--- config.mk ---
export PLATFORM = ihp-sg13g2
export DESIGN_NAME = demux2_fifos
export DESIGN_NICKNAME = d
export VERILOG_FILES = /design/src/rtl/demux2_fifos_pkg.sv /design/src/rtl/demux2_chan_fifo.sv /design/src/rtl/demux2_fifos.sv
export SDC_FILE = /design/constraint.sdc
export NUM_CORES = 1
export LEC_CHECK = 0
export ABC_AREA = 0
export BUFFER_PORTS_ARGS = -buffer_cell sg13g2_buf_2
export CAP_MARGIN = 40
export CORE_UTILIZATION = 55
export DETAILED_ROUTE_END_ITERATION = 6
export PLACE_DENSITY = 0.92
export SLEW_MARGIN = 20
export SYNTH_ARGS = -nofsm -noshare
export SYNTH_HDL_FRONTEND = slang
export SYNTH_SLANG_ARGS = --single-unit
--- constraint.sdc ---
create_clock -name clk_i -period 1.55 [get_ports clk_i]
set_clock_uncertainty 0.15 [all_clocks]
set_input_delay 0.155 -clock clk_i [delete_from_list [all_inputs] [get_ports clk_i]]
set_output_delay 0.155 -clock clk_i [all_outputs]
set_load 0.005 [all_outputs]
--- src/rtl/demux2_fifos_pkg.sv ---
// demux2_fifos_pkg: shared constants, channel index type and pointer-width helper
package demux2_fifos_pkg;
  localparam int NumChan = 2;
  typedef logic [0:0] chan_t;
  function automatic int ptr_w(input int depth);
    return (depth > 1) ? $clog2(depth) : 1;
  endfunction
endpackage

--- src/rtl/demux2_chan_fifo.sv ---
// demux2_chan_fifo: one-write/one-read channel FIFO with flush and fill count
// DEMUX2_FIFOS_GATE_EN: gate data_o to zero while the FIFO is empty
module demux2_chan_fifo
  import demux2_fifos_pkg::*;
#(
  parameter int WIDTH = 8,
  parameter int DEPTH = 2
) (
  input  logic                   clk_i,
  input  logic                   rst_ni,
  input  logic                   flush_i,
  input  logic                   push_i,
  input  logic                   pop_i,
  input  logic [WIDTH-1:0]       data_i,
  output logic [WIDTH-1:0]       data_o,
  output logic                   full_o,
  output logic                   empty_o,
  output logic [ptr_w(DEPTH):0]  count_o
);
  localparam int PW = ptr_w(DEPTH);
  logic [WIDTH-1:0] r_mem [DEPTH];
  logic [PW-1:0]    r_wptr;
  logic [PW-1:0]    r_rptr;
  logic [PW:0]      r_count;
  logic             w_push;
  logic             w_pop;
  assign full_o  = r_count == (PW+1)'(DEPTH);
  assign empty_o = r_count == '0;
  assign count_o = r_count;
  // a full FIFO refuses a push even when it pops in the same cycle
  assign w_push  = push_i && !full_o && !flush_i;
  assign w_pop   = pop_i && !empty_o && !flush_i;
  always_ff @(posedge clk_i or negedge rst_ni) begin
    if (!rst_ni) begin
      r_wptr  <= '0;
      r_rptr  <= '0;
      r_count <= '0;
    end else if (flush_i) begin
      r_wptr  <= '0;
      r_rptr  <= '0;
      r_count <= '0;
    end else begin
      r_wptr  <= w_push ? r_wptr + 1'b1 : r_wptr;
      r_rptr  <= w_pop ? r_rptr + 1'b1 : r_rptr;
      r_count <= r_count + (PW+1)'(w_push) - (PW+1)'(w_pop);
    end
  end
  always_ff @(posedge clk_i or negedge rst_ni) begin
    if (!rst_ni) begin
      for (int i = 0; i < DEPTH; i++) r_mem[i] <= '0;
    end else if (w_push) begin
      r_mem[r_wptr] <= data_i;
    end
  end
`ifdef DEMUX2_FIFOS_GATE_EN
  assign data_o = r_mem[r_rptr] & {WIDTH{!empty_o}};
`else
  assign data_o = r_mem[r_rptr];
`endif
endmodule

--- src/rtl/demux2_fifos.sv ---
// demux2_fifos: valid/ready stream demux into two independently buffered channels
// DEMUX2_FIFOS_GATE_EN: zero data_o of empty channels (handled in demux2_chan_fifo)
module demux2_fifos
  import demux2_fifos_pkg::*;
#(
  parameter int WIDTH = 8,
  parameter int DEPTH = 2
) (
  input  logic                                 clk_i,
  input  logic                                 rst_ni,
  input  logic [WIDTH-1:0]                     data_i,
  input  logic                                 sel_i,
  input  logic                                 valid_i,
  output logic                                 ready_o,
  input  logic                                 flush_i,
  output logic [NumChan-1:0][WIDTH-1:0]        data_o,
  output logic [NumChan-1:0]                   valid_o,
  input  logic [NumChan-1:0]                   ready_i,
  output logic [NumChan-1:0][ptr_w(DEPTH):0]   count_o
);
  chan_t              w_sel;
  logic [NumChan-1:0] w_sel_oh;
  logic [NumChan-1:0] w_full;
  logic [NumChan-1:0] w_empty;
  logic [NumChan-1:0] w_push;
  logic [NumChan-1:0] w_pop;
  assign w_sel    = chan_t'(sel_i);
  assign w_sel_oh = w_sel ? 2'b10 : 2'b01;
  // ready_o looks only at the fill state, never at ready_i
  assign ready_o  = !w_full[w_sel] && !flush_i;
  assign valid_o  = ~w_empty;
  for (genvar c = 0; c < NumChan; c++) begin : g_chan
    assign w_push[c] = valid_i && ready_o && w_sel_oh[c];
    assign w_pop[c]  = !w_empty[c] && ready_i[c] && !flush_i;
    demux2_chan_fifo #(
      .WIDTH(WIDTH),
      .DEPTH(DEPTH)
    ) u_fifo (
      .clk_i  (clk_i),
      .rst_ni (rst_ni),
      .flush_i(flush_i),
      .push_i (w_push[c]),
      .pop_i  (w_pop[c]),
      .data_i (data_i),
      .data_o (data_o[c]),
      .full_o (w_full[c]),
      .empty_o(w_empty[c]),
      .count_o(count_o[c])
    );
  end
endmodule

# Word level (Yosys, flattened, before mapping)
# Index checks and enable logic that the tools add are counted.
# W data, S select, Z words.
[op_classes]
addsub = 8
multipliers = 0
n_div = 0
order_cmp = 7
eq_ne = 2
n_shift = 0
n_mux = 25
bitwise_logic = 5
reduce_logical = 30
[op_table]
columns = ["operator", "count"]
rows = [
  ["$mux W8", 8],
  ["$bwmux W16", 2],
  ["$logic_and A1 B1 Y1", 18],
  ["$demux W8 S1", 2],
  ["$mux W1", 10],
  ["$ge A2 B2 Y1 const B", 4],
  ["$not A1 Y2", 4],
  ["$reduce_bool A2 Y1", 4],
  ["$logic_not A1 Y1", 6],
  ["$mux W2", 3],
  ["$add A1 B1 Y1 const B", 4],
  ["$add A2 B1 Y2", 2],
  ["$eq A2 B2 Y1 const B", 2],
  ["$logic_not A2 Y1", 2],
  ["$lt A2 B1 Y1 const B", 2],
  ["$sub A2 B1 Y2", 2],
  ["$lt A1 B2 Y1 const B", 1],
  ["$not A2 Y2", 1],
]
[totals]
reg_bits = 40
latchBits = 0
ram_bits = 0
mem_bits_ro = 0
in_bits = 15
out_inout_bits = 23
elab_cells = 87
n_memories = 0

# Depth between registers and ports, before layout
# Gate-level depths: netlist of the first run.
[depth]
ltp_word = 12
mapped_depth = 4
mapped_depth_nobuf = 3

# By module
# From an unflattened synthesis of the first run, not the netlist that was laid out.
[hier_totals]
cells_unflattened = 152
area_unflattened_um2 = 3478.2
[by_module_without_submodules]
columns = ["mod", "instances", "cells_per_inst", "area_per_inst_um2", "seq_area_each_um2"]
rows = [
  ["demux2_chan_fifo (g_chan[1].u_fifo)", 1, 70, 1700.1, 979.8],
  ["demux2_chan_fifo (g_chan[0].u_fifo)", 1, 70, 1681.9, 979.8],
  ["demux2_fifos", 1, 12, 96.2, 0.0],
]

# Worst setup path before layout of the first run
# Ideal clock, no wire load.
[synth_path]
kind = "flip-flop to flip-flop"
start = "register g_chan[1].u_fifo.r_count[1]"
end = "register g_chan[1].u_fifo.r_mem[10] in the netlist's numbering"
setup_ns = 0.122
t_arrival_ns = 0.897
required_ns = 1.278
path_slack_ns = 0.381
path_stages_with_launch = 4
path_buffers = 0
period_less_slack_ns = 1.169
path_cell_list = "dfrbpq_1 -> nor2b_2 -> nor4_2 -> mux2_1"
[synth_via]
elab_chain_cells = 9
elab_cells_between_ends = 10
cone_classes = "1 x eq/ne; 2 x mux; 7 x reduce/logical"
[synth_rtl]
columns = ["item", "line_no", "rtl"]
rows = [
  ["from (decl)", "demux2_chan_fifo.sv:24", "logic [PW:0] r_count;"],
  ["from (signal assigned)", "demux2_chan_fifo.sv:45", "r_count <= r_count + (PW+1)'(w_push) - (PW+1)'(w_pop);"],
  ["$eq A2 B2 Y1 *", "demux2_chan_fifo.sv:27", "assign full_o = r_count == (PW+1)'(DEPTH);"],
  ["$mux W1 (implied by the code) (2 in a row)", "demux2_fifos.sv:30", "assign ready_o = !w_full[w_sel] && !flush_i;"],
  ["$logic_not A1 Y1", "demux2_fifos.sv:30", ""],
  ["$logic_and A1 B1 Y1", "demux2_fifos.sv:30", ""],
  ["$logic_and A1 B1 Y1 (2 in a row)", "demux2_fifos.sv:33", "assign w_push[c] = valid_i && ready_o && w_sel_oh[c];"],
  ["$logic_and A1 B1 Y1 * (2 in a row)", "demux2_chan_fifo.sv:31", "assign w_push = push_i && !full_o && !flush_i;"],
  ["to (signal, indexed assignment)", "demux2_chan_fifo.sv:52", "r_mem[r_wptr] <= data_i;"],
  ["to (decl)", "demux2_chan_fifo.sv:21", "logic [WIDTH-1:0] r_mem [DEPTH];"],
]
# Every way passes the cells marked *; elsewhere a longest branch is shown, timed or not. The select of a mux whose other input is x is not followed.
# A chain may end at the register's enable or synchronous reset.

# Worst setup path in the final report of the first run
[layout_path]
start = "input flush_i"
end = "register g_chan[1].u_fifo.r_mem[6] in the netlist's numbering"
[layout_via]
elab_chain_cells = 6
[layout_rtl]
columns = ["item", "line_no", "rtl"]
rows = [
  ["from (decl)", "demux2_fifos.sv:15", "input logic flush_i,"],
  ["$logic_not A1 Y1 *", "demux2_chan_fifo.sv:31, demux2_fifos.sv:30", ""],
  ["$logic_and A1 B1 Y1", "demux2_fifos.sv:30", ""],
  ["$logic_and A1 B1 Y1 (2 in a row)", "demux2_fifos.sv:33", ""],
  ["$logic_and A1 B1 Y1", "demux2_chan_fifo.sv:31", ""],
  ["$logic_and A1 B1 Y1 *", "demux2_chan_fifo.sv:31", ""],
]
# Every way passes the cells marked *; elsewhere a longest branch is shown, timed or not.

==> summary.txt, run 1 <==
Power
  • Sw Share: 16.69%
  • PwrDens: 625.5 nW/um^2
  • Leakage: 147.7 nW
  • Power share of the clock group: 17.1%
  • Gate power share: 14.4%
  • Switching pwr: 0.4222 mW
  • Tot Pwr: 2.530 mW
  • Register share of total power: 68.4%
  • Int Pwr: 2.108 mW
  • Peak supply drop: 7155 uV

Synth
  • Mux cell area share after synthesis: 26.37%
  • Post-Syn Area: 3447 um^2
  • Largest cells by area after synthesis: dfrbpq_1 (57%), mux2_1 (26%), o21ai_1 (1.8%)
  • Simple-Gate Fraction of Synth Area: 8.948%
  • Yosys top cell by area: dfrbpq_1
  • Compound-Gate Fraction of Synth Area: 4.419%
  • Syn avg cell area: 23.45 um^2
  • Gate Count Post-Synth: 147
  • Xor/xnor share of the synthesized area: 0.8421%
  • Synth unique cells: 28
  • Most numerous cell in the Yosys netlist: mux2_1
  • Ys flop type: dfrbpq_1
  • Yosys warnings: 1
  • Seq cells post-synth: 40
  • Post-Syn Nets: 162
  • Sequential area share after synthesis: 56.84%
  • Largest family of logic cells by synthesized area: multiplexers
  • Synth top cells by count: mux2_1 (49), dfrbpq_1 (40), o21ai_1 (7)
  • Synth top area share: 56.84%

Drt
  • Iter 0 DRT Violations: 58
  • Drt pass-1 iters: 4
  • WL/cell: 27.93 um
  • Routed wire length: 5753 um
  • ANT nets after route: 0
  • Via count: 1,283
  • # DRC: 0
  • Vias per inst: 6.228

Critical path
  • Crit path kind: input port to register
  • R2R Path End: g_chan[0].u_fifo.r_mem[14]
  • Kind of cell adding the most delay to the critical path: simple AND/OR/NAND/NOR gates
  • Setup crit start kind: input port
  • CP Data Required Time: 1500 ps
  • CP peak stage delay: 360 ps
  • Flop2flop setup slack: 320 ps
  • CP Buf/Inv Count: 2
  • FF-to-FF Start: g_chan[0].u_fifo.count_o[1]
  • R2R cell count: 3
  • Critical-path cell list: dlygate4sd3_1 > buf_2 > nand2b_2 > nor3_2 > mux2_1
  • CP max stage cell: dlygate4sd3_1
  • Crit. End Element: register
  • Worst-path maximum fanout: 8
  • Crit path DAT: 1340 ps

Finish
  • Layout Nets: 223
  • Antenna cell count: 0
  • Share of layout cells above drive strength 1: 26.70%
  • Area delta synth->final: 17.32%

Clock network
  • Post CTS Setup Buffer Count: 0
  • Clock Latency Late Sink: 220 ps
  • CTS HTree Levels: 3
  • Root buffer cell: buf_4
  • TritonCTS Buffers: 9
  • Worst-path clk slew: 40 ps
  • Clock tree buffer depth: 2
  • Clock sink total: 40
  • CTS tree: built

Timing
  • Worst-Margin Slew: 379.6 ps
  • Fmax: 721.9 MHz
  • Max-fanout violation count: 0
  • Slew headroom: 84.86%
  • RSZ-0062 raised after global routing: no
  • Setup TNS: 0 ps
  • Hold Fails Final Rpt: 0
  • Final slew viol count: 0
  • Setup-failing EPs final: 0
  • Post-route clock period utilization: 89.37%
  • Min Tclk post-route: 1385 ps

Placed design
  • Port Buffers: 37
  • DP HPWL: 4398 um
  • Gp weighted congestion: 0.5062

GRT
  • Metal3 Resource Use GR: 10.60%
  • Vias in the first global route: 1,444
  • Initial antenna violation count: 0
  • Metal2 usage: 16.62%
  • Metal4 GRT Util: 0%
  • GR peak layer: Metal2
  • Tot GR Track Use: 6.630%
  • First-pass GRT wire length: 9280 um
  • GRT overflow: 0
  • Pin count of the biggest net entering global routing: 9

Floorplan
  • Die height: 114.2 um
  • Die area: 13,030 um^2
  • Site Rows: 20
  • Die W: 114.2 um
  • Core area: 5951 um^2
  • Initial core utilization: 57.93%
  • I/O pins: 38
  • Tap Count: 0

Job
  • Max-Cap Viols: 0

Hold path
  • Hold Crit Class: input port to asynchronous set/reset pin

Run status
  • Run status: finished, final reports clean
## logic make-up (layout without fill, tap and decap cells)
kind of cell / after synthesis / count (layout)
buffers and inverters: 11 / 70
xor gates and xnor gates: 2 / 2
and+or+nand+nor: 28 / 28
muxes: 50 / 50
AOI/OAI and AO/OA: 16 / 16
DFF: 40 / 40
## worst max path at each step
stage,start,to,slack [ps],cells past startpoint
finish,flush_i,g_chan[1].u_fifo.r_mem[6],160,5
detailed placement,flush_i,g_chan[1].u_fifo.r_mem[6],310,4
floorplan,g_chan[1].u_fifo.count_o[1],g_chan[1].u_fifo.r_mem[10],380,3
global route,flush_i,g_chan[1].u_fifo.r_mem[6],120,5
global placement,flush_i,g_chan[1].u_fifo.r_mem[3],340,4
CTS,flush_i,g_chan[1].u_fifo.r_mem[6],180,5
## timing repair
action | 4_1_cts | 5_1_grt
endpoints found under the hold margin | 5 | 2
resized for setup | 0 | 0
hold buffers | 4 | 2
## state kept, by name (all words and copies together), names as in the netlist
| signal | flops |
|---|---|
| g_chan.u_fifo.r_mem | 32 |
| g_chan.u_fifo.r_rptr | 2 |
| g_chan.u_fifo.count_o | 4 |
| g_chan.u_fifo.r_wptr | 2 |
## routing by layer
metal | share of wire, % | wire [um] | vias to the layer above
Metal2 | 54 | 3132 | 601
Metal4 | 0.40 | 23 | 0
Metal5 | 0 | 0 | -
Metal1 | - | - | 676
Metal3 | 45 | 2597 | 6
## placed cells by master, fill, tap and decap left out, types with 3 or more instances in the layout
| cell | Yosys | final |
|---|---|---|
| a21oi_1 | 6 | 6 |
| buf_1 | 3 | 12 |
| buf_2 | 1 | 37 |
| buf_4 | 0 | 9 |
| dfrbpq_1 | 40 | 40 |
| dlygate4sd3_1 | 0 | 6 |
| inv_1 | 5 | 5 |
| mux2_1 | 49 | 49 |
| nand2_1 | 3 | 3 |
| nor2_1 | 5 | 5 |
| nor2b_1 | 4 | 4 |
| o21ai_1 | 7 | 7 |
## stage by stage
stage	std cells	utilization, %	hold WS, ps	cell area [um^2]	setup WS, ps
global placement	191	64.12	141.0	3816	340.5
CTS	204	67.41	1.630	4012	179.0
finish	206	67.96	12.74	4044	164.8
detailed placement	191	64.12	145.1	3816	305.0
floorplan	147	-	102.0	3447	380.7
global route	206	67.96	0.003580	4044	119.0
## power groups by stage
stage          registers [mW]  logic (mW)  clock network (mW)
2_1_floorplan            1.72       0.219                   0
3_3_place_gp             1.74       0.348                   0
3_5_place_dp             1.75       0.359                   0
4_1_cts                  1.73       0.369               0.442
5_1_grt                  1.75       0.403               0.472
6_report                 1.73       0.365               0.434
## layout make-up
cell class	instances	area (um^2)
clock buffers	9	130.6
multi-input cells	96	1399
flip-flops and latches	40	1960
fillers	268	1907
repair buffers	55	520.7
inverters	6	34.47
Note: power is estimated with default switching activity, not from simulation.
==> inputs of run 2 (changes only) <==
SETUP_SLACK_MARGIN = 0.3   (was unset)
==> run 2 against run 1 <==
  * Critical path type is now register to output pin
  * Non-clock buffer count rose by 9
  * Setup slack improved by 200 ps
  * Via count rose by 4.1%
  * Maximum frequency rose by 17%
  * Combinational power rose by 2%
  * Count of clock-buffer cells in the layout did not move
  * Global-route usage rose by 0.081 points
  * Cell count rose by 4.4%
  * Sequential share of layout area fell by 1.3 points
  * Critical path depth fell by 1
  * Sequential power barely moved
  * Total power rose by 0.18%
==> summary.txt, run 2 (synthesized netlist as in run 1, its figures left out) <==
Clock network
  • Clock Latency Late Sink: 220 ps (about the same)
  • Clock sink total: 40 (unchanged)
  • Worst-path clk slew: 40 ps (about the same)
  • CTS tree: built (unchanged)
  • CTS HTree Levels: 3 (unchanged)
  • TritonCTS Buffers: 9 (unchanged)
  • Clock tree buffer depth: 2 (unchanged)
  • Root buffer cell: buf_4 (unchanged)

Finish
  • Largest Register: g_chan.u_fifo.r_mem (unchanged)
  • Commonest non-fill, non-tap cell in the layout: mux2_1 (unchanged)
  • Flip-flop count of the largest register after layout: 32 (unchanged)
  • Share of layout cells above drive strength 1: 29.30% (was 26.70%)
  • Commonest non-fill, non-tap cells in the layout: mux2_1 (49), buf_2 (40), dfrbpq_1 (38), buf_1 (14), buf_4 (10) (was mux2_1 (49), dfrbpq_1 (40), buf_2 (37), buf_1 (12), buf_4 (9))
  • Antenna cell count: 0 (unchanged)
  • FILL cells: 263 (was 268)
  • Final core occ: 69.94% (was 67.96%)
  • Layout Nets: 232 (was 223)
  • Area delta synth->final: 20.74% (was 17.32%)

Power
  • PwrDens: 608.9 nW/um^2 (was 625.5 nW/um^2)
  • Leakage: 142.4 nW (was 147.7 nW)
  • Peak supply drop: 7195 uV (was 7155 uV)

Drt
  • Vias per inst: 6.209 (was 6.228)
  • Via count: 1,335 (was 1,283)
  • Iter 0 DRT Violations: 87 (was 58)
  • Metal2 Routed Length: 3281 um (was 3132 um)
  • Metal4 wire length: 25 um (was 23 um)
  • # DRC: 0 (unchanged)
  • ANT nets after route: 0 (unchanged)
  • WL Metal3: 2673 um (was 2597 um)
  • Routed wire length: 5980 um (was 5753 um)
  • WL/cell: 27.81 um (was 27.93 um)
  • Drt pass-1 iters: 4 (unchanged)

Floorplan
  • Die area: 13,030 um^2 (unchanged)
  • I/O pins: 38 (unchanged)
  • Tap Count: 0 (unchanged)
  • Die W: 114.2 um (unchanged)
  • Die height: 114.2 um (unchanged)
  • Core area: 5951 um^2 (unchanged)
  • Initial core utilization: 57.93% (unchanged)
  • Site Rows: 20 (unchanged)

Critical path
  • Setup crit start kind: register (was input port)
  • CP Launch Point: g_chan[1].u_fifo.count_o[1] (was flush_i)
  • Flop2flop setup slack: 380 ps (was 320 ps)
  • R2R cell count: 5 (was 3)
  • R2R Path End: g_chan[0].u_fifo.r_mem[5] (was g_chan[0].u_fifo.r_mem[14])
  • Crit. End Element: output pin (was register)
  • CP peak stage delay: 220 ps (was 360 ps)
  • Critical-path cell list: nor2b_2 > mux2_2 > nor2_1 > buf_2 (was dlygate4sd3_1 > buf_2 > nand2b_2 > nor3_2 > mux2_1)
  • Crit path kind: register to output pin (was input port to register)
  • Worst-path maximum fanout: 6 (was 8)
  • CP Data Required Time: 1240 ps (was 1500 ps)
  • CP max stage cell: dfrbpq_2 (was dlygate4sd3_1)
  • FF-to-FF Start: g_chan[0].u_fifo.count_o[0] (was g_chan[0].u_fifo.count_o[1])
  • Crit path DAT: 880 ps (was 1340 ps)

GRT
  • Initial antenna violation count: 0 (unchanged)
  • Tot GR Track Use: 6.710% (was 6.630%)
  • First-pass GRT wire length: 9374 um (was 9280 um)
  • GRT overflow: 0 (unchanged)
  • Vias in the first global route: 1,462 (was 1,444)
  • Pin count of the biggest net entering global routing: 9 (unchanged)

Timing
  • RSZ-0062 raised after global routing: no (unchanged)
  • Post-route clock period utilization: 76.32% (was 89.37%)
  • Fmax: 845.3 MHz (was 721.9 MHz)
  • Setup TNS: 0 ps (unchanged)
  • Hold Fails Final Rpt: 0 (unchanged)
  • Slew headroom: 91.21% (was 84.86%)
  • Final slew viol count: 0 (unchanged)
  • Worst-Margin Slew: 220.4 ps (was 379.6 ps)
  • Setup-failing EPs final: 0 (unchanged)
  • Min Tclk post-route: 1183 ps (was 1385 ps)
  • Max-fanout violation count: 0 (unchanged)

Placed design
  • Port Buffers: 37 (unchanged)
  • Gp weighted congestion: 0.5062 (unchanged)
  • DP HPWL: 4398 um (unchanged)

Run status
  • Run status: finished, final reports clean (unchanged)

Job
  • Max-Cap Viols: 0 (unchanged)

Hold path
  • Hold Crit Class: input port to asynchronous set/reset pin (unchanged)
==> run 2: changes by cell type in the layout (fill, tap and decap cells not counted), sizes merged <==
cell	delta
buf	+7
dlygate4sd3	+2
==> run 2: layer usage <==
metal | track usage, % | vias up | part of all wire [%]
Metal4 | 0 | 0 | 0.42
Metal2 | 16.96 | 633 | 55
Metal5 | 0 | - | 0
Metal1 | - | 694 | -
Metal3 | 10.63 | 8 | 45
==> run 2: report_power, final <==
group	internal, mW	total, mW	switching [mW]
clock network	0.213	0.432	0.219
logic	0.243	0.371	0.128
registers	1.66	1.73	0.0748
==> run 2: final cells by class <==
type                            count  area [um^2]  share of cell area, %
Clock buffer                        9        130.6                  3.139
Inverter                            6        34.47                 0.8282
Multi-Input combinational cell     96         1401                  33.65
Sequential cell                    40         1963                  47.17
Timing Repair Buffer               64        633.2                  15.21
==> run 2: how the worst max path moves through the flow <==
stage / to / slack [ps] / cells after the start
6_report: ready_o / 370 / 4
5_1_grt: g_chan[0].u_fifo.r_mem[5] / 290 / 5
4_1_cts: ready_o / 320 / 4
3_5_place_dp: g_chan[1].u_fifo.r_mem[6] / 310 / 4
3_3_place_gp: g_chan[1].u_fifo.r_mem[3] / 340 / 4
2_1_floorplan: g_chan[1].u_fifo.r_mem[10] / 380 / 3
==> run 2: what timing repair did <==
action                     4_1_cts  5_1_grt
gates resized for setup          2        6
gates cloned                     0        0
setup endpoints to repair       16       32
hold buffers                     5        3
hold endpoints to repair         5        3
pin swaps                        0        1
setup buffers                    4        3
==> run 2: stage by stage <==
step	instances	instance area (um^2)	power [mW]	hold WS [ps]	setup WS, ps
finish	215	4162	2.534	8.868	367.0
global route	215	4162	2.631	1.551	289.8
CTS	209	4061	2.546	1.630	323.1
detailed placement	191	3816	2.106	145.1	305.0
global placement	191	3816	2.085	141.0	340.5
floorplan	147	3447	1.938	102.0	380.7
==> run 2: critical path: cells and delay by family (launching register included) <==
kind / cells / cell delay (ps)
buffers and inverters: 1 / 80
flip-flops: 1 / 220
multiplexers: 1 / 150
AND/OR/NAND/NOR: 2 / 210
==> inputs of run 3 (changes only) <==
clock period = 1.2 ns   (was 1.55 ns; I/O delays follow)
==> run 3 against run 2 <==
  * Sequential power grew 30%
  * Wire length increased by 20%
  * Largest cell class unchanged
  * Worst hold slack better by 31 ps
  * Via count is 10% higher
  * Setup slack worse by 270 ps
  * Clock power increased by 50%
==> summary.txt, run 3 (synthesized netlist as in run 1, its figures left out) <==
Run status
  • Run status: finished, final reports clean (unchanged)

Power
  • Switching pwr: 0.6003 mW (was 0.4213 mW)
  • Sw Share: 17.48% (was 16.63%)
  • Leakage: 125.6 nW (was 142.4 nW)
  • Power share of the clock group: 18.9% (was 17.0%)
  • Gate power share: 15.7% (was 14.6%)
  • Register share of total power: 65.4% (was 68.4%)
  • Peak supply drop: 4096 uV (was 7195 uV)
  • PwrDens: 741.8 nW/um^2 (was 608.9 nW/um^2)
  • Tot Pwr: 3.435 mW (was 2.534 mW)
  • Int Pwr: 2.835 mW (was 2.113 mW)

Hold path
  • Hold Crit Class: input port to register (was input port to asynchronous set/reset pin)
  • Min-delay src: flush_i

Drt
  • Metal4 wire length: 254 um (was 25 um)
  • Drt pass-1 iters: 4 (unchanged)
  • WL Metal3: 2769 um (was 2673 um)
  • Iter 0 DRT Violations: 86 (was 87)
  • Vias per inst: 6.112 (was 6.209)
  • Routed wire length: 7153 um (was 5980 um)
  • Metal2 Routed Length: 4129 um (was 3281 um)
  • Via count: 1,473 (was 1,335)
  • WL/cell: 29.68 um (was 27.81 um)
  • # DRC: 0 (unchanged)
  • ANT nets after route: 0 (unchanged)

Timing
  • Post-route clock period utilization: 91.56%
  • Setup TNS: 0 ps (unchanged)
  • Setup-failing EPs final: 0 (unchanged)
  • Slew headroom: 90.41% (was 91.21%)
  • Max-fanout violation count: 0 (unchanged)
  • Final hold slack: 39.44 ps (was 8.868 ps)
  • RSZ-0062 raised after global routing: yes (was no)
  • Hold Fails Final Rpt: 0 (unchanged)
  • Min Tclk post-route: 1099 ps
  • Fmax: 910.2 MHz
  • Final slew viol count: 0 (unchanged)
  • Worst-Margin Slew: 240.4 ps (was 220.4 ps)

Finish
  • Antenna cell count: 0 (unchanged)
  • Largest Register: g_chan.u_fifo.r_mem (unchanged)
  • Flip-flop count of the largest register after layout: 32 (unchanged)
  • Share of layout cells above drive strength 1: 33.61% (was 29.30%)
  • Register area: 1970 um^2 (was 1963 um^2)
  • Multi-input gate area: 1421 um^2 (was 1401 um^2)
  • Area delta synth->final: 34.32% (was 20.74%)
  • Design Area, Final: 4630 um^2 (was 4162 um^2)
  • Commonest non-fill, non-tap cells in the layout: mux2_1 (49), buf_2 (38), dfrbpq_1 (34), buf_1 (26), dlygate4sd3_1 (13) (was mux2_1 (49), buf_2 (40), dfrbpq_1 (38), buf_1 (14), buf_4 (10))
  • Layout Nets: 251 (was 232)
  • Commonest non-fill, non-tap cell in the layout: mux2_1 (unchanged)
  • FILL cells: 230 (was 263)

GRT
  • Pin count of the biggest net entering global routing: 9 (unchanged)
  • Vias in the first global route: 1,489 (was 1,462)
  • GRT overflow: 0 (unchanged)
  • First-pass GRT wire length: 10,610 um (was 9374 um)
  • Tot GR Track Use: 7.661% (was 6.710%)
  • Initial antenna violation count: 0 (unchanged)

Placed design
  • Placed cell areas: 3854 um^2 (was 3816 um^2)
  • Port Buffers: 37 (unchanged)
  • DP HPWL: 4650 um (was 4398 um)
  • Gp weighted congestion: 0.5106 (was 0.5062)

Floorplan
  • Tap Count: 0 (unchanged)
  • Die area: 13,030 um^2 (unchanged)
  • I/O pins: 38 (unchanged)
  • Initial core utilization: 57.93% (unchanged)
  • Die W: 114.2 um (unchanged)
  • Die height: 114.2 um (unchanged)
  • Site Rows: 20 (unchanged)
  • Core area: 5951 um^2 (unchanged)

Critical path
  • Crit path kind: register to output pin (unchanged)
  • Crit path DAT: 830 ps (was 880 ps)
  • Worst-path maximum fanout: 5 (was 6)
  • CP Data Required Time: 930 ps (was 1240 ps)
  • CP Launch Point: g_chan[0].u_fifo.count_o[1] (was g_chan[1].u_fifo.count_o[1])
  • Crit. End Element: output pin (unchanged)
  • Flop2flop setup slack: 110 ps (was 380 ps)
  • Setup crit start kind: register (unchanged)
  • FF-to-FF Start: g_chan[1].u_fifo.count_o[1] (was g_chan[0].u_fifo.count_o[0])

Clock network
  • Clock sink total: 40 (unchanged)
  • TritonCTS Buffers: 9 (unchanged)
  • Worst-path clk slew: 40 ps (about the same)
  • CTS HTree Levels: 3 (unchanged)
  • CTS tree: built (unchanged)
  • Root buffer cell: buf_4 (unchanged)
  • Clock Latency Late Sink: 220 ps (about the same)
  • Clock tree buffer depth: 2 (unchanged)

Job
  • Max-Cap Viols: 0 (unchanged)
run 3: cell count changes in the layout (fill, tap and decap cells not counted):
cell | before | now
buf_1 | 14 | 26
buf_8 | 1 | 12
dlygate4sd3_1 | 8 | 13
dfrbpq_1 | 38 | 34
dfrbpq_2 | 2 | 6
nor2_1 | 5 | 2
nor2_2 | 0 | 3
buf_2 | 40 | 38
a21oi_1 | 6 | 5
a21oi_2 | 0 | 1
buf_16 | 0 | 1
buf_4 | 10 | 9
nor2b_1 | 4 | 3
nor2b_2 | 2 | 3
run 3: power groups by stage:
stage	combinational [mW]	clock [mW]	sequential, mW
global placement	0.452	0	2.25
CTS	0.525	0.662	2.25
global route	0.581	0.720	2.26
floorplan	0.286	0	2.22
finish	0.540	0.649	2.25
detailed placement	0.468	0	2.27
run 3: per-stage QoR:
stage,setup WS [ps],util (%),cells
3_5_place_dp,43.35,64.76,193
4_1_cts,91.21,74.91,236
5_1_grt,30.21,77.80,241
2_1_floorplan,33.16,-,147
3_3_place_gp,95.79,64.76,193
6_report,101.3,77.80,241
run 3: worst paths after layout:
check	endpoint	cells after the start
max in group asynchronous	g_chan[0].u_fifo.count_o[0]	2
min in group asynchronous	g_chan[1].u_fifo.count_o[1]	2
setup / recovery	ready_o	4
hold / removal	g_chan[0].u_fifo.r_wptr	3
setup reg to reg	g_chan[1].u_fifo.r_mem[6]	6
hold reg to reg	g_chan[1].u_fifo.r_mem[3]	1
run 3: routing by layer:
metal	global-route usage, %	vias to the layer above	share of wire (%)
Metal2	21.40	692	58
Metal3	10.57	37	39
Metal4	0	0	3.6
Metal1	-	744	-
Metal5	0	-	0
run 3: timing repair:
action,CTS,global route
endpoints found under the setup margin,51,62
hold endpoints to repair,42,0
gates resized for setup,18,17
pin swaps,3,5
hold buffers,13,0
setup buffers,14,5
run 3: cell type report:
type                    count  share of cell area, %
clock buffers              16                  3.918
inverters                   6                 0.7445
multi-input cells          96                  30.68
flip-flops and latches     40                  42.55
repair buffers             83                  22.10
run 3: critical path, cell delays in order (launching register included):
cell	delay, ps
dfrbpq_2	200
nor2b_2	160
mux2_2	140
nor2_2	30
buf_2	80
